[src/rtl/seg_scroll_display_if.sv]
`default_nettype none
// ============================================================================
//  Module   : seg_scroll_display_if
//  Brief    : Bundle of value/control inputs and display outputs for the
//             scrolling seven-segment driver.
//  Revision : 1.0  initial release
// ============================================================================
interface seg_scroll_display_if #(
   parameter int DIGITS  = 4,
   parameter int NIBBLES = 8
);
   localparam int PW = $clog2(NIBBLES);

   logic [4*NIBBLES-1:0] num;
   logic                 load;
   logic [1:0]           mode;
   logic                 hold;
   logic [6:0]           seg;
   logic                 dp;
   logic [DIGITS-1:0]    an;
   logic [PW-1:0]        pos;

   // Board-side controller: supplies the value and the scroll controls
   modport master (output num, load, mode, hold, input seg, dp, an, pos);
   // Display driver
   modport slave  (input num, load, mode, hold, output seg, dp, an, pos);
endinterface
`default_nettype wire

[src/rtl/seg_scroll_display.sv]
`default_nettype none
// ============================================================================
//  Module   : seg_scroll_display
//  Brief    : Multiplexed seven-segment driver showing a DIGITS-wide window
//             onto an NIBBLES-nibble hex value, with static / bounce / wrap
//             scrolling and frame-boundary (tear-free) value updates.
//             Optional macro SEG_LEADING_ZERO_BLANK_EN: blank leading zero
//             digits in static mode.
//  Revision : 1.0  initial release
// ============================================================================
module seg_scroll_display #(
   parameter int DIGITS     = 4,
   parameter int NIBBLES    = 8,
   parameter int SCAN_DIV   = 125000,
   parameter int SCROLL_DIV = 25000000
) (
   input  wire logic             clk,
   input  wire logic             rst,
   seg_scroll_display_if.slave   bus
);
   localparam int SCAN_W   = (SCAN_DIV   > 1) ? $clog2(SCAN_DIV)   : 1;
   localparam int SCROLL_W = (SCROLL_DIV > 1) ? $clog2(SCROLL_DIV) : 1;
   localparam int SW       = $clog2(DIGITS);
   localparam int PW       = $clog2(NIBBLES);
   localparam int VW       = 4*NIBBLES;

   localparam logic [SCAN_W-1:0]   SCAN_LAST   = SCAN_W'(SCAN_DIV-1);
   localparam logic [SCROLL_W-1:0] SCROLL_LAST = SCROLL_W'(SCROLL_DIV-1);
   localparam logic [SW-1:0]       S_LAST      = SW'(DIGITS-1);
   localparam logic [PW-1:0]       P_LAST      = PW'(NIBBLES-1);
   localparam logic [PW-1:0]       MAXPOS      = PW'(NIBBLES-DIGITS);
   localparam logic [PW:0]         NIB_CNT     = (PW+1)'(NIBBLES);
   localparam logic [DIGITS-1:0]   AN_RST      = {1'b0, {(DIGITS-1){1'b1}}};
   localparam logic [1:0]          MODE_BOUNCE = 2'b01;
   localparam logic [1:0]          MODE_WRAP   = 2'b10;

   logic [SCAN_W-1:0]   scan_cnt_q,   scan_cnt_d;
   logic [SCROLL_W-1:0] scroll_cnt_q, scroll_cnt_d;
   logic [SW-1:0]       s_q,          s_d;
   logic [PW-1:0]       pos_q,        pos_d;
   logic                dir_dn_q,     dir_dn_d;
   logic [1:0]          mode_q;
   logic [VW-1:0]       shadow_q,     shadow_d;
   logic [VW-1:0]       pend_q,       pend_d;
   logic                pending_q,    pending_d;
   logic [6:0]          seg_q,        seg_d;
   logic                dp_q,         dp_d;
   logic [DIGITS-1:0]   an_q,         an_d;

   logic                scan_tick, scroll_tick, frame_end, mode_chg;
   logic [PW:0]         win_sum;
   logic [PW-1:0]       nib_idx;
   logic [VW-1:0]       nib_sh;

   function automatic logic [6:0] hex7(input logic [3:0] v);
      case (v)
         4'h0: hex7 = 7'b0000001;  4'h1: hex7 = 7'b1001111;
         4'h2: hex7 = 7'b0010010;  4'h3: hex7 = 7'b0000110;
         4'h4: hex7 = 7'b1001100;  4'h5: hex7 = 7'b0100100;
         4'h6: hex7 = 7'b0100000;  4'h7: hex7 = 7'b0001111;
         4'h8: hex7 = 7'b0000000;  4'h9: hex7 = 7'b0000100;
         4'hA: hex7 = 7'b0001000;  4'hB: hex7 = 7'b1100000;
         4'hC: hex7 = 7'b0110001;  4'hD: hex7 = 7'b1000010;
         4'hE: hex7 = 7'b0110000;  default: hex7 = 7'b0111000;
      endcase
   endfunction

   // Tick generation, scan index, window position and value buffering
   always_comb begin
      scan_tick    = (scan_cnt_q == SCAN_LAST);
      scroll_tick  = (scroll_cnt_q == SCROLL_LAST);
      frame_end    = scan_tick && (s_q == S_LAST);
      mode_chg     = (bus.mode != mode_q);

      scan_cnt_d   = scan_tick   ? '0 : scan_cnt_q + 1'b1;
      scroll_cnt_d = scroll_tick ? '0 : scroll_cnt_q + 1'b1;
      s_d          = s_q;
      if (scan_tick) s_d = frame_end ? '0 : s_q + 1'b1;

      pos_d    = pos_q;
      dir_dn_d = dir_dn_q;
      // A mode change restarts scrolling from a known origin and phase
      if (mode_chg) begin
         pos_d        = '0;
         dir_dn_d     = 1'b0;
         scroll_cnt_d = '0;
      end else if (scroll_tick && !bus.hold) begin
         case (bus.mode)
            MODE_BOUNCE: begin
               // The turn-around step dwells on the end position
               if (!dir_dn_q) begin
                  if (pos_q == MAXPOS) dir_dn_d = 1'b1;
                  else                 pos_d    = pos_q + 1'b1;
               end else begin
                  if (pos_q == '0)     dir_dn_d = 1'b0;
                  else                 pos_d    = pos_q - 1'b1;
               end
            end
            MODE_WRAP: pos_d = (pos_q == P_LAST) ? '0 : pos_q + 1'b1;
            default:   pos_d = '0;
         endcase
      end

      shadow_d  = shadow_q;
      pend_d    = pend_q;
      pending_d = pending_q;
      // A load landing on the boundary itself bypasses the pending buffer
      if (bus.load && frame_end) begin
         shadow_d  = bus.num;
         pending_d = 1'b0;
      end else if (bus.load) begin
         pend_d    = bus.num;
         pending_d = 1'b1;
      end else if (frame_end && pending_q) begin
         shadow_d  = pend_q;
         pending_d = 1'b0;
      end
   end

   // Digit content for the next scan step, built from next-state values so
   // the registered outputs always match the s they are shown with
   always_comb begin
      win_sum = {1'b0, pos_d} + {{(PW+1-SW){1'b0}}, s_d};
      if (win_sum > {1'b0, P_LAST}) win_sum = win_sum - NIB_CNT;
      nib_idx = P_LAST - win_sum[PW-1:0];
      nib_sh  = shadow_d >> {nib_idx, 2'b00};
      seg_d   = hex7(nib_sh[3:0]);
      dp_d    = !(((nib_idx == P_LAST) && (s_d == '0)) ||
                  ((nib_idx == '0) && (s_d == S_LAST)));
      an_d    = ~(DIGITS'(1) << (S_LAST - s_d));
`ifdef SEG_LEADING_ZERO_BLANK_EN
      if ((bus.mode != MODE_BOUNCE) && (bus.mode != MODE_WRAP) &&
          (s_d != S_LAST) && (nib_sh == '0)) begin
         seg_d = 7'b1111111;
         dp_d  = 1'b1;
      end
`endif
   end

   // State registers
   always_ff @(posedge clk) begin
      if (rst) begin
         scan_cnt_q   <= '0;
         scroll_cnt_q <= '0;
         s_q          <= '0;
         pos_q        <= '0;
         dir_dn_q     <= 1'b0;
         mode_q       <= bus.mode;
         shadow_q     <= '0;
         pend_q       <= '0;
         pending_q    <= 1'b0;
      end else begin
         scan_cnt_q   <= scan_cnt_d;
         scroll_cnt_q <= scroll_cnt_d;
         s_q          <= s_d;
         pos_q        <= pos_d;
         dir_dn_q     <= dir_dn_d;
         mode_q       <= bus.mode;
         shadow_q     <= shadow_d;
         pend_q       <= pend_d;
         pending_q    <= pending_d;
      end
   end

   // Display outputs change only together with the scan index
   always_ff @(posedge clk) begin
      if (rst) begin
         seg_q <= 7'b0000001;
         dp_q  <= 1'b0;
         an_q  <= AN_RST;
      end else if (scan_tick) begin
         seg_q <= seg_d;
         dp_q  <= dp_d;
         an_q  <= an_d;
      end
   end

   assign bus.seg = seg_q;
   assign bus.dp  = dp_q;
   assign bus.an  = an_q;
   assign bus.pos = pos_q;
endmodule
`default_nettype wire
[src/flat_wrapper.sv]
// flat-port wrapper written by rule: the top's interface ports become plain ports
module seg_scroll_display_flat 
#(
   parameter int DIGITS     = 4,
   parameter int NIBBLES    = 8,
   parameter int SCAN_DIV   = 125000,
   parameter int SCROLL_DIV = 25000000
)
  (clk, rst, bus_num, bus_load, bus_mode, bus_hold, bus_seg, bus_dp, bus_an, bus_pos);
  seg_scroll_display_if #(.DIGITS(DIGITS), .NIBBLES(NIBBLES)) bus_i ();
  input  wire logic clk;
  input  wire logic rst;
  input wire logic [$bits(bus_i.num)-1:0] bus_num;
  input wire logic [$bits(bus_i.load)-1:0] bus_load;
  input wire logic [$bits(bus_i.mode)-1:0] bus_mode;
  input wire logic [$bits(bus_i.hold)-1:0] bus_hold;
  output wire logic [$bits(bus_i.seg)-1:0] bus_seg;
  output wire logic [$bits(bus_i.dp)-1:0] bus_dp;
  output wire logic [$bits(bus_i.an)-1:0] bus_an;
  output wire logic [$bits(bus_i.pos)-1:0] bus_pos;
  assign bus_i.num = bus_num;
  assign bus_i.load = bus_load;
  assign bus_i.mode = bus_mode;
  assign bus_i.hold = bus_hold;
  assign bus_seg = bus_i.seg;
  assign bus_dp = bus_i.dp;
  assign bus_an = bus_i.an;
  assign bus_pos = bus_i.pos;
  seg_scroll_display #(.DIGITS(DIGITS), .NIBBLES(NIBBLES), .SCAN_DIV(SCAN_DIV), .SCROLL_DIV(SCROLL_DIV)) u_core (.clk(clk), .rst(rst), .bus(bus_i));
endmodule
[config.mk]
export PLATFORM = asap7
export DESIGN_NAME = seg_scroll_display_flat
export DESIGN_NICKNAME = d
export VERILOG_FILES = /design/src/rtl/seg_scroll_display_if.sv /design/src/rtl/seg_scroll_display.sv /design/src/flat_wrapper.sv
export SDC_FILE = /design/constraint.sdc
export NUM_CORES = 1
export LEC_CHECK = 0
export BUFFER_PORTS_ARGS = -buffer_cell BUFx2_ASAP7_75t_R
export CAP_MARGIN = 5
export CORE_MARGIN = 1.2
export CORE_UTILIZATION = 41
export CORNER = TC
export CTS_BUF_LIST = BUFx4_ASAP7_75t_R BUFx8_ASAP7_75t_R BUFx16f_ASAP7_75t_R
export DETAILED_ROUTE_END_ITERATION = 16
export PLACE_DENSITY = 0.68
export SLEW_MARGIN = 30
export SYNTH_ARGS = -nofsm -noshare
export SYNTH_HDL_FRONTEND = slang
export SYNTH_SLANG_ARGS = --single-unit
export TNS_END_PERCENT = 100
[constraint.sdc]
# times in ps, capacitances in fF
create_clock -name clk -period 867 [get_ports clk]
set_clock_uncertainty 20 [all_clocks]
set_input_delay 216.75 -clock clk [delete_from_list [all_inputs] [get_ports clk]]
set_output_delay 216.75 -clock clk [all_outputs]
set_load 10 [all_outputs]
[asap7_excerpts/config.mk]
# Excerpt of asap7/config.mk
# A value set with ?= is a default, which the design's own settings replace.
export DONT_USE_CELLS          = *x1p*_ASAP7* *xp*_ASAP7*
export DONT_USE_CELLS          += SDF* ICG*
export MIN_ROUTING_LAYER       ?= M2
export MIN_CLK_ROUTING_LAYER   ?= M4
export MAX_ROUTING_LAYER       ?= M7
[asap7_excerpts/tech.lef]
# Excerpt of asap7/lef/asap7_tech_1x_201209.lef
LAYER M1
  TYPE ROUTING ;
  DIRECTION VERTICAL ;
  PITCH 0.036 ;
  WIDTH 0.018 ;
END M1
LAYER M2
  TYPE ROUTING ;
  DIRECTION HORIZONTAL ;
  WIDTH 0.018 ;
  PITCH 0.045 0.036 ;
END M2
LAYER M3
  TYPE ROUTING ;
  DIRECTION VERTICAL ;
  PITCH 0.036 ;
  WIDTH 0.018 ;
END M3
LAYER M4
  TYPE ROUTING ;
  DIRECTION HORIZONTAL ;
  PITCH 0.048 ;
  WIDTH 0.024 ;
END M4
LAYER M5
  TYPE ROUTING ;
  DIRECTION VERTICAL ;
  PITCH 0.048 ;
  WIDTH 0.024 ;
END M5
LAYER M6
  TYPE ROUTING ;
  DIRECTION HORIZONTAL ;
  PITCH 0.064 ;
  WIDTH 0.032 ;
END M6
LAYER M7
  TYPE ROUTING ;
  DIRECTION VERTICAL ;
  PITCH 0.064 ;
  WIDTH 0.032 ;
  TYPE ROUTING ;
  DIRECTION VERTICAL ;
END M7
# Excerpt of asap7/lef/asap7sc7p5t_28_R_1x_220121a.lef
SITE asap7sc7p5t
  CLASS CORE ;
  SIZE 0.054 BY 0.270 ;
END asap7sc7p5t
[asap7_excerpts/setRC.tcl]
# Excerpt of asap7/setRC.tcl
# kohm/um and fF/um, for estimates until the routed wires are extracted.
set_layer_rc -layer M2 -resistance 4.62311E-02 -capacitance 1.84542E-01
set_layer_rc -layer M3 -resistance 3.63251E-02 -capacitance 1.53955E-01
set_layer_rc -layer M4 -resistance 2.03083E-02 -capacitance 1.89434E-01
set_layer_rc -layer M5 -resistance 1.93005E-02 -capacitance 1.71593E-01
set_layer_rc -layer M6 -resistance 1.18619E-02 -capacitance 1.76146E-01
set_layer_rc -layer M7 -resistance 1.25311E-02 -capacitance 1.47030E-01
set_wire_rc -signal -resistance 3.23151E-02 -capacitance 1.73323E-01
set_wire_rc -clock -resistance 5.13971E-02 -capacitance 1.44549E-01
[asap7_excerpts/cells.lib]
/* Parts of the Liberty data used for synthesis and timing (excerpt, values as in the source). It
   holds, for a selection of cell families, the type with the most total area after synthesis (run
   1). Some cells of the worst setup path after layout (run 1) are included. Some of that path's
   arcs have their delay table, with only the index points near the path's slews and loads. Where
   several tables fit an arc's edges, the slowest sets its delay; tables that set no delay on this
   path are left out. Units and nominal conditions, the same in each file, are given once. Other
   cells, attributes and tables are omitted. */
/* asap7/lib/NLDM/asap7sc7p5t_AO_RVT_TT_nldm_211120.lib.gz */
library (asap7sc7p5t_AO_RVT_TT_nldm_211120) {
  delay_model : table_lookup;
  capacitive_load_unit (1,ff);
  leakage_power_unit : "1pW";
  time_unit : "1ps";
  voltage_unit : "1V";
  input_threshold_pct_fall : 50;
  input_threshold_pct_rise : 50;
  nom_temperature : 25;
  nom_voltage : 0.7;
  output_threshold_pct_fall : 50;
  output_threshold_pct_rise : 50;
  slew_lower_threshold_pct_fall : 10;
  slew_lower_threshold_pct_rise : 10;
  slew_upper_threshold_pct_fall : 90;
  slew_upper_threshold_pct_rise : 90;
  operating_conditions (PVT_0P7V_25C) {
    process : 1;
    temperature : 25;
    voltage : 0.7;
  }
  lu_table_template (delay_template_7x7_x1) {
    variable_1 : input_net_transition;
    variable_2 : total_output_net_capacitance;
  }
  cell (AOI211x1_ASAP7_75t_R) {
    area : 0.17496;
    pin (Y) {
      direction : output;
      function : "(!A1 * !B * !C) + (!A2 * !B * !C)";
      timing () {
        related_pin : "B";
        timing_sense : negative_unate;
        timing_type : combinational;
        when : "(!A1 * A2 * !C)";
        cell_rise (delay_template_7x7_x1) {
          index_1 ("10, 20, 40");
          index_2 ("0.72, 1.44");
          values ( \
            "14.2052, 18.4741", \
            "16.6929, 21.0094", \
            "20.1938, 25.3675" \
          );
        }
      }
    }
    pin (A1) {
      direction : input;
      capacitance : 0.821352;
    }
    pin (A2) {
      direction : input;
      capacitance : 0.905058;
    }
    pin (B) {
      direction : input;
      capacitance : 0.880672;
    }
    pin (C) {
      direction : input;
      capacitance : 0.96419;
    }
  }
}
/* asap7/lib/NLDM/asap7sc7p5t_INVBUF_RVT_TT_nldm_220122.lib.gz */
library (asap7sc7p5t_INVBUF_RVT_TT_nldm_211120) {
  lu_table_template (delay_template_7x7_x1) {
    variable_1 : input_net_transition;
    variable_2 : total_output_net_capacitance;
  }
  cell (BUFx3_ASAP7_75t_R) {
    area : 0.08748;
    pin (Y) {
      direction : output;
      function : "A";
      timing () {
        related_pin : "A";
        timing_sense : positive_unate;
        timing_type : combinational;
        cell_rise (delay_template_7x7_x1) {
          index_1 ("40, 80, 160");
          index_2 ("2.88, 5.76, 11.52, 23.04");
          values ( \
            "28.069, 32.3295, 40.228, 55.5787", \
            "35.2581, 39.5581, 47.4627, 62.842", \
            "44.8229, 49.3642, 57.2867, 72.6131" \
          );
        }
      }
    }
    pin (A) {
      direction : input;
      capacitance : 0.62959;
    }
  }
}
/* asap7/lib/NLDM/asap7sc7p5t_OA_RVT_TT_nldm_211120.lib.gz */
library (asap7sc7p5t_OA_RVT_TT_nldm_211120) {
  cell (OA211x2_ASAP7_75t_R) {
    area : 0.11664;
    leakage_power () {
      value : 158.446;
    }
    pin (Y) {
      direction : output;
      function : "(A1 * B * C) + (A2 * B * C)";
    }
    pin (A1) {
      direction : input;
      capacitance : 0.488092;
    }
    pin (A2) {
      direction : input;
      capacitance : 0.516908;
    }
    pin (B) {
      direction : input;
      capacitance : 0.393812;
    }
    pin (C) {
      direction : input;
      capacitance : 0.404454;
    }
  }
}
/* asap7/lib/NLDM/asap7sc7p5t_SEQ_RVT_TT_nldm_220123.lib */
library (asap7sc7p5t_SEQ_RVT_TT_nldm_220123) {
  cell (DFFHQNx1_ASAP7_75t_R) {
    area : 0.2916;
    leakage_power () {
      value : 229.737;
    }
    pin (QN) {
      direction : output;
      function : "IQN";
    }
    pin (CLK) {
      direction : input;
      capacitance : 0.474736;
    }
    pin (D) {
      direction : input;
      capacitance : 0.558822;
    }
    ff (IQN,IQNN) {
      clocked_on : "CLK";
      next_state : "!D";
    }
  }
}
/* asap7/lib/NLDM/asap7sc7p5t_SIMPLE_RVT_TT_nldm_211120.lib.gz */
library (asap7sc7p5t_SIMPLE_RVT_TT_nldm_211120) {
  lu_table_template (delay_template_7x7_x1) {
    variable_1 : input_net_transition;
    variable_2 : total_output_net_capacitance;
  }
  cell (AND2x2_ASAP7_75t_R) {
    area : 0.08748;
    leakage_power () {
      value : 149.786;
    }
    pin (Y) {
      direction : output;
      function : "(A * B)";
      timing () {
        related_pin : "A";
        timing_sense : positive_unate;
        timing_type : combinational;
        cell_fall (delay_template_7x7_x1) {
          index_1 ("10, 20, 40");
          index_2 ("5.76, 11.52");
          values ( \
            "30.1952, 40.002", \
            "33.8085, 43.554", \
            "40.5906, 50.3558" \
          );
        }
      }
    }
    pin (A) {
      direction : input;
      capacitance : 0.483326;
    }
    pin (B) {
      direction : input;
      capacitance : 0.526322;
    }
  }
  cell (FAx1_ASAP7_75t_R) {
    area : 0.20412;
    pin (CON) {
      direction : output;
      function : "(!A * !B) + (!A * !CI) + (!B * !CI)";
      timing () {
        related_pin : "CI";
        timing_sense : negative_unate;
        timing_type : combinational;
        when : "(!A * B)";
        cell_rise (delay_template_7x7_x1) {
          index_1 ("10, 20, 40");
          index_2 ("1.44, 2.88, 5.76");
          values ( \
            "25.8776, 37.3081, 60.1437", \
            "28.9828, 40.3977, 63.193", \
            "35.5839, 47.0042, 69.6555" \
          );
        }
      }
    }
    pin (SN) {
      direction : output;
      function : "(A * B * !CI) + (A * !B * CI) + (!A * B * CI) + (!A * !B * !CI)";
    }
    pin (A) {
      direction : input;
      capacitance : 1.82696;
    }
    pin (B) {
      direction : input;
      capacitance : 1.99671;
    }
    pin (CI) {
      direction : input;
      capacitance : 1.49446;
    }
  }
  cell (NAND2x1_ASAP7_75t_R) {
    area : 0.08748;
    leakage_power () {
      value : 91.2355;
    }
    pin (Y) {
      direction : output;
      function : "(!A) + (!B)";
    }
    pin (A) {
      direction : input;
      capacitance : 0.990183;
    }
    pin (B) {
      direction : input;
      capacitance : 0.990331;
    }
  }
}
======== Word-level counts from Yosys, hierarchy flattened ========
Memories as Yosys holds them, arrays and structs flattened. A register that Yosys moved wholly into a read port is not among the register bits.
Cells that the tools add are included.
word-level totals
  output and inout port bits .............. 15
  memories ................................ 1
  bits of input ports ..................... 38
  memory bits (read-only) ................. 112
  flip-flop bits (word level) ............. 120
  word-level logic and storage cells ...... 73
memory list
  name              depth  bits a word  read ports  clocked after Yosys merged registers in  wr ports  line                      source
  (name not given)  16     7            1           1                                        0         seg_scroll_display.sv:56  case (v)
operators by class
  shift operators ......................... 2
  add/subtract/negate cells ............... 9
  $lt $le $gt $ge ......................... 1
  mux-type cells .......................... 18
  eq/ne operators ......................... 10
  reduce and logical (&&, ||, !) cells .... 19
  bitwise logic cells ..................... 2
operator list
  kind                                                            count
  two-way mux 32 bit                                              3
  right shift 32 x 5 -> 4 bit                                     1
  adder 25 x 1 -> 25 bit (second input constant)                  1
  == test 25 bit (second input constant)                          1
  two-way mux 3 bit                                               7
  adder 17 x 1 -> 17 bit (second input constant)                  1
  == test 17 bit (second input constant)                          1
  == test 3 bit (second input constant)                           3
  == test 2 bit (second input constant)                           3
  logical AND 1 bit                                               6
  logical NOT 3 bit                                               2
  case mux 3 bit (2 select lines)                                 1
  OR reduction 2 bit                                              3
  subtractor 3 x 1 -> 3 bit (second input constant)               2
  two-way mux 1 bit                                               5
  adder 3 x 2 -> 4 bit                                            1
  greater-than comparator 4 x 3 -> 1 bit (second input constant)  1
  two-way mux 2 bit                                               2
  NOT 4 bit                                                       1
  AND reduction 2 bit                                             2
  << shifter 1 x 2 -> 4 bit (first input constant)                1
  adder 3 x 1 -> 3 bit (second input constant)                    1
  OR reduction 3 bit                                              1
  subtractor 3 bit (first input constant)                         1
  other kinds (9)                                                 10

======== Logic depth before layout (Yosys ltp) ========
Gate-level depths: netlist (run 1).
  depth in word-level cells ............... 14
  mapped depth ............................ 19

======== Worst setup path before layout (run 1) ========
Ideal clock, no wire load.
  path type ............................... in2reg
  start point ............................. in bus_mode[1]
  end point ............................... reg u_core.seg_q[1], in the netlist u_core.bus.seg[1]
  setup time .............................. 21.4 ps
  cell stages on the path ................. 18
  path slack .............................. 81.5 ps
  required time ........................... 825.6 ps
  data arrival time ....................... 744.1 ps
  path buffers ............................ 2
  path through ............................ BUFx2 > XOR2x2 > NAND2x1 > OR4x2 > NAND2x1 > NAND2x1 > FAx1 > INVx1 > AND4x1 > OAI21x1 > AND5x1 > BUFx2 > NOR2x1 > OA211x2 > OR3x2 > MAJx2 > OA211x2 > AOI211x1
between the ends
  longest elaborated chain between the ends .. 9
  elaborated cells on any way between the ends .. 12
RTL lines
  what                                                                                        line                       source
  from (decl)                                                                                 flat_wrapper.sv:15         input wire logic [$bits(bus_i.mode)-1:0] bus_mode;
  == test 2 bit / == test 2 x 1 -> 1 bit (equally long branches)                              seg_scroll_display.sv:88   case (bus.mode)
  case mux 3 bit (2 select lines)                                                             seg_scroll_display.sv:88
  two-way mux 3 bit                                                                           seg_scroll_display.sv:87   end else if (scroll_tick && !bus.hold) begin
  two-way mux 3 bit (*)                                                                       seg_scroll_display.sv:83   if (mode_chg) begin
  adder 3 x 2 -> 4 bit (*)                                                                    seg_scroll_display.sv:123  win_sum = {1'b0, pos_d} + {{(PW+1-SW){1'b0}}, s_d};
  greater-than comparator 4 x 3 -> 1 bit / subtractor 3 x 1 -> 3 bit (equally long branches)  seg_scroll_display.sv:124  if (win_sum > {1'b0, P_LAST}) win_sum = win_sum - NIB_CNT;
  two-way mux 3 bit (*)                                                                       seg_scroll_display.sv:124
  subtractor 3 bit (*)                                                                        seg_scroll_display.sv:125  nib_idx = P_LAST - win_sum[PW-1:0];
  right shift 32 x 5 -> 4 bit (*)                                                             seg_scroll_display.sv:126  nib_sh = shadow_d >> {nib_idx, 2'b00};
  to (decl)                                                                                   seg_scroll_display.sv:46   logic [6:0] seg_q, seg_d;
Mark *: on every way between the ends. The rest lies on a longest branch, timed or not.
A chain may end at the register's enable or synchronous reset.

======== Worst setup path in the final report (run 1) ========
  start point ............................. reg u_core.scroll_cnt_q[0]
  end point ............................... reg u_core.seg_q[1], in the netlist u_core.bus.seg[1]
between the ends
  longest elaborated chain between the ends .. 9
  elaborated cells on any way between the ends .. 10
RTL lines
  what                                                                                        line                       source
  from (decl)                                                                                 seg_scroll_display.sv:38   logic [SCROLL_W-1:0] scroll_cnt_q, scroll_cnt_d;
  from (signal assigned)                                                                      seg_scroll_display.sv:154  scroll_cnt_q <= scroll_cnt_d;
  == test 25 bit (*)                                                                          seg_scroll_display.sv:71   scroll_tick = (scroll_cnt_q == SCROLL_LAST);
  logical AND 1 bit (*)                                                                       seg_scroll_display.sv:87
  two-way mux 3 bit (*)                                                                       seg_scroll_display.sv:87
  two-way mux 3 bit (*)                                                                       seg_scroll_display.sv:83
  adder 3 x 2 -> 4 bit (*)                                                                    seg_scroll_display.sv:123
  greater-than comparator 4 x 3 -> 1 bit / subtractor 3 x 1 -> 3 bit (equally long branches)  seg_scroll_display.sv:124
  two-way mux 3 bit (*)                                                                       seg_scroll_display.sv:124
  subtractor 3 bit (*)                                                                        seg_scroll_display.sv:125
  right shift 32 x 5 -> 4 bit (*)                                                             seg_scroll_display.sv:126
Marked as above.

======== Use of the excerpt's cells after synthesis (run 1) ========
cells by type
  library cell                   count  area (µm²)
  DFFHQNx1                       127    37.033
  NAND2x1                        79     6.911
  OA211x2                        44     5.132
  AND2x2                         47     4.112
  AOI211x1                       3      0.525
  FAx1                           1      0.204
  BUFx3                          1      0.087
  types not in the excerpt (31)  441    41.072
  all cells                      743    95.076

======== Worst setup path after layout (run 1), arc by arc ========
Extracted parasitics: loads include the wires, and delays are computed at the effective capacitance, not at the whole load.
launch
  path type ............................... reg2reg
  launch clock arrival .................... 105.8 ps
arc by arc
  library cell  pins       transitions   input wire delay (ps)  input slew (ps)  fanout  load capacitance (fF)  cell delay (ps)  output arrival (ps)
  DFFHQNx1      CLK -> QN  rise -> fall  0.0                    13.4             5       4.09                   66.9             172.7
  OR5x1         E -> Y     fall -> fall  0.3                    44.3             5       3.85                   67.8             240.7
  OR2x2         B -> Y     fall -> fall  0.5                    39.9             4       2.87                   36.6             277.9
  OR5x1         B -> Y     fall -> fall  0.1                    16.7             7       6.37                   68.1             346.0
  OR4x2         D -> Y     fall -> fall  1.0                    56.9             5       4.72                   63.3             410.3
  NAND2x1       B -> Y     fall -> rise  0.5                    30.9             3       2.30                   23.8             434.7
  NAND2x1       A -> Y     rise -> fall  0.1                    32.8             1       1.52                   15.4             450.2
  FAx1          CI -> CON  fall -> rise  0.1                    18.6             3       2.03                   33.1             483.4
  INVx1         A -> Y     rise -> fall  0.1                    55.4             3       2.11                   23.6             507.2
  AND4x1        B -> Y     fall -> fall  0.1                    27.5             1       1.33                   24.2             531.6
  OAI21x1       B -> Y     fall -> rise  0.1                    12.9             1       0.58                   7.9              539.6
  AND5x1        E -> Y     rise -> rise  0.0                    14.7             5       4.29                   56.1             595.8
  BUFx3         A -> Y     rise -> rise  0.5                    47.7             7       5.85                   33.7             630.1
  NAND2x1       B -> Y     rise -> fall  0.4                    22.4             1       0.62                   10.1             640.5
  OA33x2        A1 -> Y    fall -> fall  0.0                    11.1             2       1.75                   43.2             683.8
  AND2x2        A -> Y     fall -> fall  0.2                    18.1             9       6.06                   33.2             717.1
  OR4x1         D -> Y     fall -> fall  0.7                    26.4             1       0.44                   39.1             756.9
  OA211x2       B -> Y     fall -> fall  0.0                    12.5             1       0.96                   36.3             793.3
  AOI211x1      B -> Y     fall -> rise  0.1                    13.7             1       0.59                   14.3             807.7
at the end point
  data arrival time ....................... 807.7 ps
  required time ........................... 930.9 ps
  path slack .............................. 123.2 ps

==> results.yml, run 1 <==
run_status:
  outcome: "completed"
yosys:
  synthesis.area_um2: 95.1
  ys_top_cells_by_area: "DFFHQNx1 39%, NAND2x1 7.3%, OA211x2 5.4%, AND2x2 4.3%, AO21x1 4.1%"
  synthArstFlopShare_pct: 0
  yosysWarnings: 1
  synth_seq_cells: 127
  synth_fp_nets: 782
  synth_top_flop_cell: "DFFHQNx1"
  syn-instance-count: 743
  synth-seq-area-share_pct: 39.0
  synth_cell_type_count: 38
  synth_most_common_cell: "DFFHQNx1"
  avgSynthCellArea_um2: 0.128
  yosys.area.top_type: "DFFHQNx1"
  synth_common_cells: "127 x DFFHQNx1, 79 x NAND2x1, 63 x INVx1, 47 x AND2x2, 45 x AO21x1"
  synth_top_cell_area_share_pct: 39.0
global_route:
  grt-ovfl-total: 0
  grt_pass1_wl_um: 2890
  grt_use_total_pct: 7.15
  first_global_vias: 5966
  grt_max_degree: 47
critical_path:
  crit_cells: 18
  cp-startpoint: "u_core.scroll_cnt_q[0]$_SDFF_PP0_"
  endpoint: "u_core.bus.seg[1]$_SDFFE_PP0P_"
  cp.buffers_inverters: 2
  cp-start-kind: "register"
  reg2reg_to: "u_core.bus.seg[1]$_SDFFE_PP0P_"
  critPathMaxStageDelay_ps: 68
  critPathMostFrequentCell: "NAND2x1"
  path_delay_family: "simple AND/OR/NAND/NOR gates"
  r2r-start: "u_core.scroll_cnt_q[0]$_SDFF_PP0_"
  endpoint_kind: "register"
  cp_data_required_time_ps: 931
  crit_chain: "OR5x1, OR2x2, OR5x1, OR4x2, NAND2x1, NAND2x1, FAx1, INVx1, AND4x1, OAI21x1, AND5x1, BUFx3, NAND2x1, OA33x2, AND2x2, OR4x1, OA211x2, AOI211x1"
  arrival_ps: 808
  r2r_cells: 18
  cp_max_fo: 9
  reg2reg_slack_ps: 123
  critPathKind: "register to register"
  cp_slowest_cell: "OR5x1"
cells_and_area:
  drive_gt1_share_pct: 31.7
  n_antenna_cell: 0
  design_area_um2: 108
  fillers: 1117
  synthToLayoutAreaGrowth_pct: 13.2
  nNetsFinal: 821
detailed_routing:
  num_vias: 6525
  wl_um: 1780
  drc_errors: 0
  drtAntennaViolNets: 0
  post_drt_wl_per_cell_um: 1.98
  viasPerCell: 7.23
  dr.pass1.iters: 4
  drt-initial-drc-count: 256
power:
  irDropWorstVdd_mv: 1.87
  power_leakage_uw: 0.103
  power_density_nw_per_um2: 4350
timing:
  min_period_ps: 744
  hold_viol_final: 0
  tightest_slew_ps: 191
  setup_tns_ps: 0
  fmax_ghz: 1.34
  slew_headroom_pct: 40.5
  finalCritPeriodShare_pct: 85.8
  setup_viol: 0
  slew_violations: 0
  rsz0062_at_grt: "false"
run:
  cap_viol_max_count: 0
placed_design:
  port_buffers: 52
  dp_hpwl_um: 1260
  place_congestion: 0.559
  placed_area_um2: 99.7
die:
  die_y_um: 17.6
  dieArea_um2: 311
  die_x_um: 17.6
  start_util_pct: 42.2
  io_pins: 53
  num_rows: 55
  core_area_um2: 225
clocking:
  path_clk_slew_ps: 14
  cts.sinks: 127
  cts_root_buffer: "BUFx4"
  cts_tree: "built"
  h-tree-depth: 4
  postCtsSetupBuffers: 0
  ctsHoldBuffers: 0
  cts_buffer_depth: 2
  cts_resized: 0
  clock_latency_ps: 109
  cts_buffers: 17
hold_path:
  hold_class: "register to register"
## report_power, final
| part | internal (uW) | total, uW | switching, uW |
|---|---|---|---|
| sequential | 178 | 181 | 2.82 |
| combinational | 11.3 | 23.8 | 12.4 |
| clock | 176 | 264 | 88.2 |
## worst min-delay path by stage
stage | from | to | depth (start not counted)
2_1_floorplan | u_core.bus.seg[0]$_SDFFE_PP1P_ | u_core.bus.seg[0]$_SDFFE_PP1P_ | 1
3_3_place_gp | u_core.bus.seg[0]$_SDFFE_PP1P_ | u_core.bus.seg[0]$_SDFFE_PP1P_ | 1
3_5_place_dp | u_core.bus.seg[0]$_SDFFE_PP1P_ | u_core.bus.seg[0]$_SDFFE_PP1P_ | 1
4_1_cts | u_core.bus.seg[0]$_SDFFE_PP1P_ | u_core.bus.seg[0]$_SDFFE_PP1P_ | 1
5_1_grt | u_core.bus.seg[0]$_SDFFE_PP1P_ | u_core.bus.seg[0]$_SDFFE_PP1P_ | 1
6_report | u_core.bus.seg[0]$_SDFFE_PP1P_ | u_core.bus.seg[0]$_SDFFE_PP1P_ | 1
## cells in the final DEF, fill, tap and decap left out, types with 2 or more instances in the layout
master,Yosys,routed
NOR2x1,39,39
XOR2x2,8,8
OA22x2,4,4
AOI21x1,5,5
OA33x2,2,2
AND5x1,9,9
INVx3,0,2
OA211x2,44,44
OA21x2,18,18
AO21x1,45,45
BUFx3,1,7
CKINVDCx5p33,0,2
OR4x1,16,16
AND2x2,47,47
BUFx2,36,52
AO22x1,28,28
INVx5,0,2
AND3x1,43,43
OR2x2,20,20
NOR3x1,2,2
NAND3x1,4,4
INVx1,63,63
AO33x2,4,4
AND4x1,9,9
OAI21x1,16,16
BUFx4,0,2
BUFx16f,0,21
OR3x1,44,44
AO211x2,2,2
AOI211x1,3,3
AO32x1,3,3
XNOR2x2,8,8
OR5x1,5,5
NAND2x1,79,79
DFFHQNx1,127,127
## layout make-up
| cell class | count | area [um^2] | area share (%) |
|---|---|---|---|
| Clock buffer | 23 | 6.94 | 6.45 |
| Clock inverter | 7 | 1.05 | 0.975 |
| Inverter | 63 | 2.76 | 2.56 |
| Multi-Input combinational cell | 514 | 52.3 | 48.6 |
| Sequential cell | 127 | 37.0 | 34.4 |
| Tap cell | 110 | 3.21 | 2.98 |
| Timing Repair Buffer | 59 | 4.40 | 4.09 |
## registers in the layout (all words and copies together), names as in the netlist
name                 flops
u_core.pend_q           32
u_core.shadow_q         32
u_core.scroll_cnt_q     25
u_core.scan_cnt_q       17
u_core.bus.seg           7
u_core.bus.an            4
u_core.bus.pos           3
u_core.mode_q            2
u_core.s_q               2
u_core.bus.dp            1
u_core.dir_dn_q          1
u_core.pending_q         1
## logic make-up (layout without fill, tap and decap cells)
| group | after synthesis | after routing | share of synthesized area (%) |
|---|---|---|---|
| AOI/OAI and AO/OA | 176 | 176 | 21.2 |
| adders and majority gates | 2 | 2 | 0.353 |
| DFF | 127 | 127 | 39.0 |
| buffers and inverters | 102 | 152 | 6.06 |
| xor gates and xnor gates | 16 | 16 | 2.70 |
| and+or+nand+nor | 320 | 320 | 30.8 |
## stage by stage
| step | utilization (%) | total power, uW | instances | setup slack (ps) | hold WS, ps |
|---|---|---|---|---|---|
| 6_report | 47.8 | 469 | 903 | 123 | 33.3 |
| 5_1_grt | 47.8 | 479 | 903 | 99.3 | 36.0 |
| 4_1_cts | 47.8 | 472 | 903 | 123 | 33.4 |
| 3_5_place_dp | 44.2 | 210 | 873 | 77.2 | 33.4 |
| 3_3_place_gp | 44.2 | 210 | 873 | 80.8 | 33.9 |
| 2_1_floorplan | - | 205 | 743 | 81.5 | 30.9 |
## routing by layer
layer	up-vias	global-route usage, %	wire, um
M1	2685	-	-
M2	3507	17.0	767
M3	282	13.8	856
M4	51	1.58	105
M5	0	2.51	56
M6	0	0	0
M7	-	0	0
(Power assumes the default switching activity.)
==> inputs of run 2 (changes only) <==
==> constraint.sdc (replaced) <==
# times in ps, capacitances in fF
create_clock -name clk -period 867 [get_ports clk]
set_clock_uncertainty 20 [all_clocks]
set_input_delay 43.35 -clock clk [delete_from_list [all_inputs] [get_ports clk]]
set_output_delay 43.35 -clock clk [all_outputs]
set_load 10 [all_outputs]
==> run 2 against run 1 <==
  * Sequential share of layout area shrank 2.6 points
  * Non-clock buffer count grew 130
  * Clock power shrank 3%
  * Global-route usage grew 0.26 points
  * Die area is the same
  * Sequential power is essentially flat
  * Via count grew 7.4%
  * Total power grew 0.42%
  * First-iteration DRC count shrank 47%
  * Hold slack lost 31 ps
  * Critical path type unchanged
  * Register-to-register slack lost 52 ps
  * Final cell count grew 15%
==> results.yml, run 2 (synthesis gave the netlist of run 1 again) <==
global_route:
  grt_max_degree: 51
  first_global_vias: 6639
  grt_use_total_pct: 7.41
  grt_pass1_wl_um: 3030
  grt-ovfl-total: 0
critical_path:
  cp.buffers_inverters: 1
  endpoint_kind: "register"
  cp-start-kind: "register"
  critPathKind: "register to register"
  cp_data_required_time_ps: 928
  cp_max_fo: 11
  cp_slowest_cell: "AND5x1"
  path_delay_family: "simple AND/OR/NAND/NOR gates"
  arrival_ps: 857
  crit_chain: "OR5x1, OR2x2, OR5x1, OR4x2, NAND2x1, NAND2x1, FAx1, INVx1, AND4x1, OAI21x1, AND5x1, NOR2x1, OA211x2, OR3x2, MAJx2, OA211x2, AOI211x1"
  critPathMaxStageDelay_ps: 79
cells_and_area:
  fin_util_pct: 51.7
  mostFrequentLayoutCell: "BUFx2"
  most-common-layout-cells: "186 x BUFx2, 127 x DFFHQNx1, 79 x NAND2x1, 63 x INVx1, 47 x AND2x2"
  fillers: 1119
  synthToLayoutAreaGrowth_pct: 22.5
  n_antenna_cell: 0
  nNetsFinal: 951
  top_regs: "u_core.pend_q: 32 flops, u_core.shadow_q: 32 flops, u_core.scroll_cnt_q: 25 flops"
  drive_gt1_share_pct: 41.3
power:
  power_leakage_uw: 0.111
  irDropWorstVdd_mv: 2.03
  power_uw: 471
  power_density_nw_per_um2: 4040
die:
  start_util_pct: 42.2
  dieArea_um2: 311
  core_area_um2: 225
  num_rows: 55
  io_pins: 53
  die_y_um: 17.6
  die_x_um: 17.6
hold_path:
  hold_class: "primary input to register"
placed_design:
  dp_hpwl_um: 1260
  place_congestion: 0.548
  port_buffers: 52
clocking:
  h-tree-depth: 4
  clock_latency_ps: 112
  path_clk_slew_ps: 14
  cts_root_buffer: "BUFx4"
  cts_buffer_depth: 2
  postCtsSetupBuffers: 0
  cts.sinks: 127
  cts_buffers: 17
  cts_tree: "built"
timing:
  hold_viol_final: 0
  setup_viol: 0
  finalCritPeriodShare_pct: 91.8
  slew_headroom_pct: 41.3
  setup_tns_ps: 0
  tightest_slew_ps: 188
  fmax_ghz: 1.26
  rsz0062_at_grt: "false"
  slew_violations: 0
  min_period_ps: 796
detailed_routing:
  drc_errors: 0
  drtAntennaViolNets: 0
  drt-initial-drc-count: 135
  num_vias: 7006
  post_drt_wl_per_cell_um: 1.79
  dr.pass1.iters: 4
  wl_um: 1850
  viasPerCell: 6.78
run:
  cap_viol_max_count: 0
run_status:
  outcome: "completed"
[run 2: cell types whose count changed in the layout (fill, tap and decap cells not counted)]
cell and delta:
INVx5 -2, BUFx2 +134, BUFx16f -2, INVx6 +1, BUFx4 +1, BUFx3 -4
BUFx8 +3, CKINVDCx5p33 -2, INVx3 +2
[run 2: area by class of cell]
| class | instances | area [um^2] | share of cell area (%) |
|---|---|---|---|
| timing repair buffer | 189 | 13.8 | 11.9 |
| inverter | 63 | 2.76 | 2.37 |
| multi-input combinational | 514 | 52.3 | 44.9 |
| clock buffer | 25 | 6.93 | 5.94 |
| sequential | 127 | 37.0 | 31.8 |
| tap | 110 | 3.21 | 2.75 |
| clock inverter | 6 | 0.467 | 0.401 |
[run 2: per-layer routing]
layer  GRT usage (%)  vias to the layer above  routed length, um
M7                 0                        -                  0
M6                 0                        0                  0
M5              2.48                        0                 57
M4              1.80                       51                 93
M3              15.0                      239                919
M2              16.7                     3770                783
M1                 -                     2946                  -
[run 2: stage by stage]
stage	hold slack [ps]	std cells	setup slack, ps	instance area, um^2
3_5_place_dp	34.2	869	89.8	99.3
3_3_place_gp	34.7	869	99.5	99.3
2_1_floorplan	12.7	743	144	95.1
4_1_cts	0.0481	1029	77.6	116
5_1_grt	0.122	1034	45.8	116
6_report	2.28	1034	70.8	116
[run 2: path summary, 6_finish.rpt]
path	from	end	slack (ps)	cells after the start
min	rst	u_core.shadow_q[16]$_SDFF_PP0_	2	3
max	u_core.scroll_cnt_q[0]$_SDFF_PP0_	u_core.bus.seg[1]$_SDFFE_PP0P_	71	17
min reg2reg	u_core.bus.seg[0]$_SDFFE_PP1P_	u_core.bus.seg[0]$_SDFFE_PP1P_	34	1
max reg2reg	u_core.scroll_cnt_q[0]$_SDFF_PP0_	u_core.bus.seg[1]$_SDFFE_PP0P_	71	17
[run 2: power breakdown]
group	internal [uW]	switching, uW	leakage, uW	total, uW
logic	19.3	15.1	0.0720	34.5
clock network	173	82.7	0.0113	255
registers	178	2.82	0.0281	181
[run 2: what timing repair did]
item | 4_1_cts | 5_1_grt
resized for setup | 0 | 0
hold endpoints to repair | 67 | 6
hold buffers | 129 | 5
[run 2: tightest hold or removal path: stages]
cell and delay (ps):
BUFx2 16, BUFx3 53, NOR2x1 27
==> inputs of run 3 (changes only) <==
Settings changed: CTS_BUF_LIST BUFx4_ASAP7_75t_R BUFx8_ASAP7_75t_R BUFx16f_ASAP7_75t_R to default.
==> run 3 against run 2 <==
  * Hold slack improved by 1.8 ps
  * Non-clock buffer count decreased by 64
  * Via count shrank 2.9%
  * Sequential power about the same
  * Combinational power down 16%
  * Clock power down 20%
  * Final cell count shrank 6.2%
  * Largest power group unchanged
  * Flip-flop and latch count unchanged
  * Setup slack gained 8.2 ps
==> results.yml, run 3 (synthesis gave the netlist of run 1 again) <==
critical_path:
  cp_max_fo: 11
  arrival_ps: 829
  cp-startpoint: "u_core.scroll_cnt_q[0]$_SDFF_PP0_"
  reg2reg_to: "u_core.bus.seg[1]$_SDFFE_PP0P_"
  endpoint_kind: "register"
  r2r-start: "u_core.scroll_cnt_q[0]$_SDFF_PP0_"
  critPathKind: "register to register"
  cp_data_required_time_ps: 908
  reg2reg_slack_ps: 79
  r2r_cells: 17
  cp-start-kind: "register"
power:
  power_switching_uw: 88.9
  power_leakage_uw: 0.103
  pwr-share-comb_pct: 7.0
  irDropWorstVdd_mv: 2.01
  p_seq_share_pct: 43.8
  power_uw: 413
  power_density_nw_per_um2: 3750
  swShare_pct: 21.5
  clock_power_share_pct: 49.2
  p_int_uw: 324
placed_design:
  placed_area_um2: 99.3
  place_congestion: 0.548
  port_buffers: 52
  dp_hpwl_um: 1260
  dp_slack_ps: 89.8
  dp.cells: 869
die:
  die_x_um: 17.6
  start_util_pct: 42.2
  core_area_um2: 225
  io_pins: 53
  die_y_um: 17.6
  num_rows: 55
  dieArea_um2: 311
timing:
  min_period_ps: 788
  rsz0062_at_grt: "false"
  setup_viol: 0
  tightest_slew_ps: 187
  setup_tns_ps: 0
  finalCritPeriodShare_pct: 90.9
  slew_violations: 0
  slew_headroom_pct: 41.5
  hold_viol_final: 0
  fmax_ghz: 1.27
  setup_ws_ps: 79.1
cells_and_area:
  drive_gt1_share_pct: 37.0
  fillers: 1128
  instances_no_fill: 970
  nNetsFinal: 887
  synthToLayoutAreaGrowth_pct: 15.9
  most-common-layout-cells: "127 x DFFHQNx1, 124 x BUFx2, 79 x NAND2x1, 63 x INVx1, 47 x AND2x2"
  top_regs: "u_core.pend_q: 32 flops, u_core.shadow_q: 32 flops, u_core.scroll_cnt_q: 25 flops"
  mostFrequentLayoutCell: "DFFHQNx1"
  n_antenna_cell: 0
  design_area_um2: 110
clocking:
  h-tree-depth: 4
  cts_root_buffer: "BUFx4"
  cts_buffers: 17
  cts_tree: "built"
  postCtsSetupBuffers: 0
  clock_latency_ps: 85
  cts.sinks: 127
  cts_buffer_depth: 2
  path_clk_slew_ps: 14
global_route:
  grt_use_total_pct: 7.14
  grt-ovfl-total: 0
  grt_max_degree: 51
  first_global_vias: 6330
  grt_pass1_wl_um: 2930
detailed_routing:
  post_drt_wl_per_cell_um: 1.86
  num_vias: 6805
  viasPerCell: 7.02
  wl_m3_um: 892
  wl_um: 1800
  wl_m2_um: 763
  dr.pass1.iters: 4
  wl_m4_um: 96
  drc_errors: 0
  drt-initial-drc-count: 176
  drtAntennaViolNets: 0
hold_path:
  hold_class: "primary input to register"
  min_to: "u_core.mode_q[0]$_DFF_P_"
  hold_start: "bus_mode[0]"
  worstHoldPathCells: 4
run_status:
  outcome: "completed"
run:
  cap_viol_max_count: 0
-- run 3: cell type report --
cell class	instances	area [um^2]	share of cell area (%)
clock buffer	26	5.38	4.88
clock inverter	5	0.408	0.370
inverter	63	2.76	2.50
multi-input combinational	514	52.3	47.4
sequential	127	37.0	33.6
tap	110	3.21	2.91
timing repair buffer	125	9.16	8.31
-- run 3: metrics by stage --
stage	hold WS [ps]	utilization (%)
after floorplan	12.7	-
after global placement	34.7	44.1
after detailed placement	34.2	44.1
after CTS	3.10	48.9
after global routing	1.62	48.9
final	4.11	48.9
-- run 3: routing by layer --
metal	vias to the layer above	part of all wire, %	GRT usage (%)
M6	0	0	0
M3	290	49	14.2
M7	-	0	0
M4	56	5.3	1.86
M5	0	2.8	2.07
M2	3641	42	16.6
M1	2818	-	-
-- run 3: critical path, cell delays in order, from the launching register on --
cell and delay, ps:
DFFHQNx1 66, OR5x1 67, OR2x2 36, OR5x1 79
OR4x2 66, NAND2x1 24, NAND2x1 16, FAx1 34
INVx1 23, AND4x1 24, OAI21x1 8, AND5x1 79
NOR2x1 38, OA211x2 52, OR3x2 48, MAJx2 34
OA211x2 32, AOI211x1 15
-- run 3: worst max-delay path by stage --
stage | endpoint | slack [ps]
5_1_grt | u_core.bus.seg[1]$_SDFFE_PP0P_ | 53
4_1_cts | u_core.bus.seg[1]$_SDFFE_PP0P_ | 80
2_1_floorplan | u_core.bus.seg[1]$_SDFFE_PP0P_ | 144
3_5_place_dp | u_core.bus.seg[5]$_SDFFE_PP0P_ | 90
3_3_place_gp | u_core.bus.seg[1]$_SDFFE_PP0P_ | 99
6_report | u_core.bus.seg[1]$_SDFFE_PP0P_ | 79
-- run 3: power groups by stage --
stage / clock, uW / combinational, uW / sequential, uW
after detailed placement: 0 / 23.8 / 186
after global routing: 211 / 30.6 / 181
after floorplan: 0 / 18.9 / 186
after global placement: 0 / 23.8 / 186
after CTS: 205 / 29.1 / 181
final: 203 / 29.0 / 181
-- run 3: repair_timing --
item,4_1_cts,5_1_grt
hold buffers,70,0
endpoints found under the hold margin,40,0
gates resized for setup,0,0
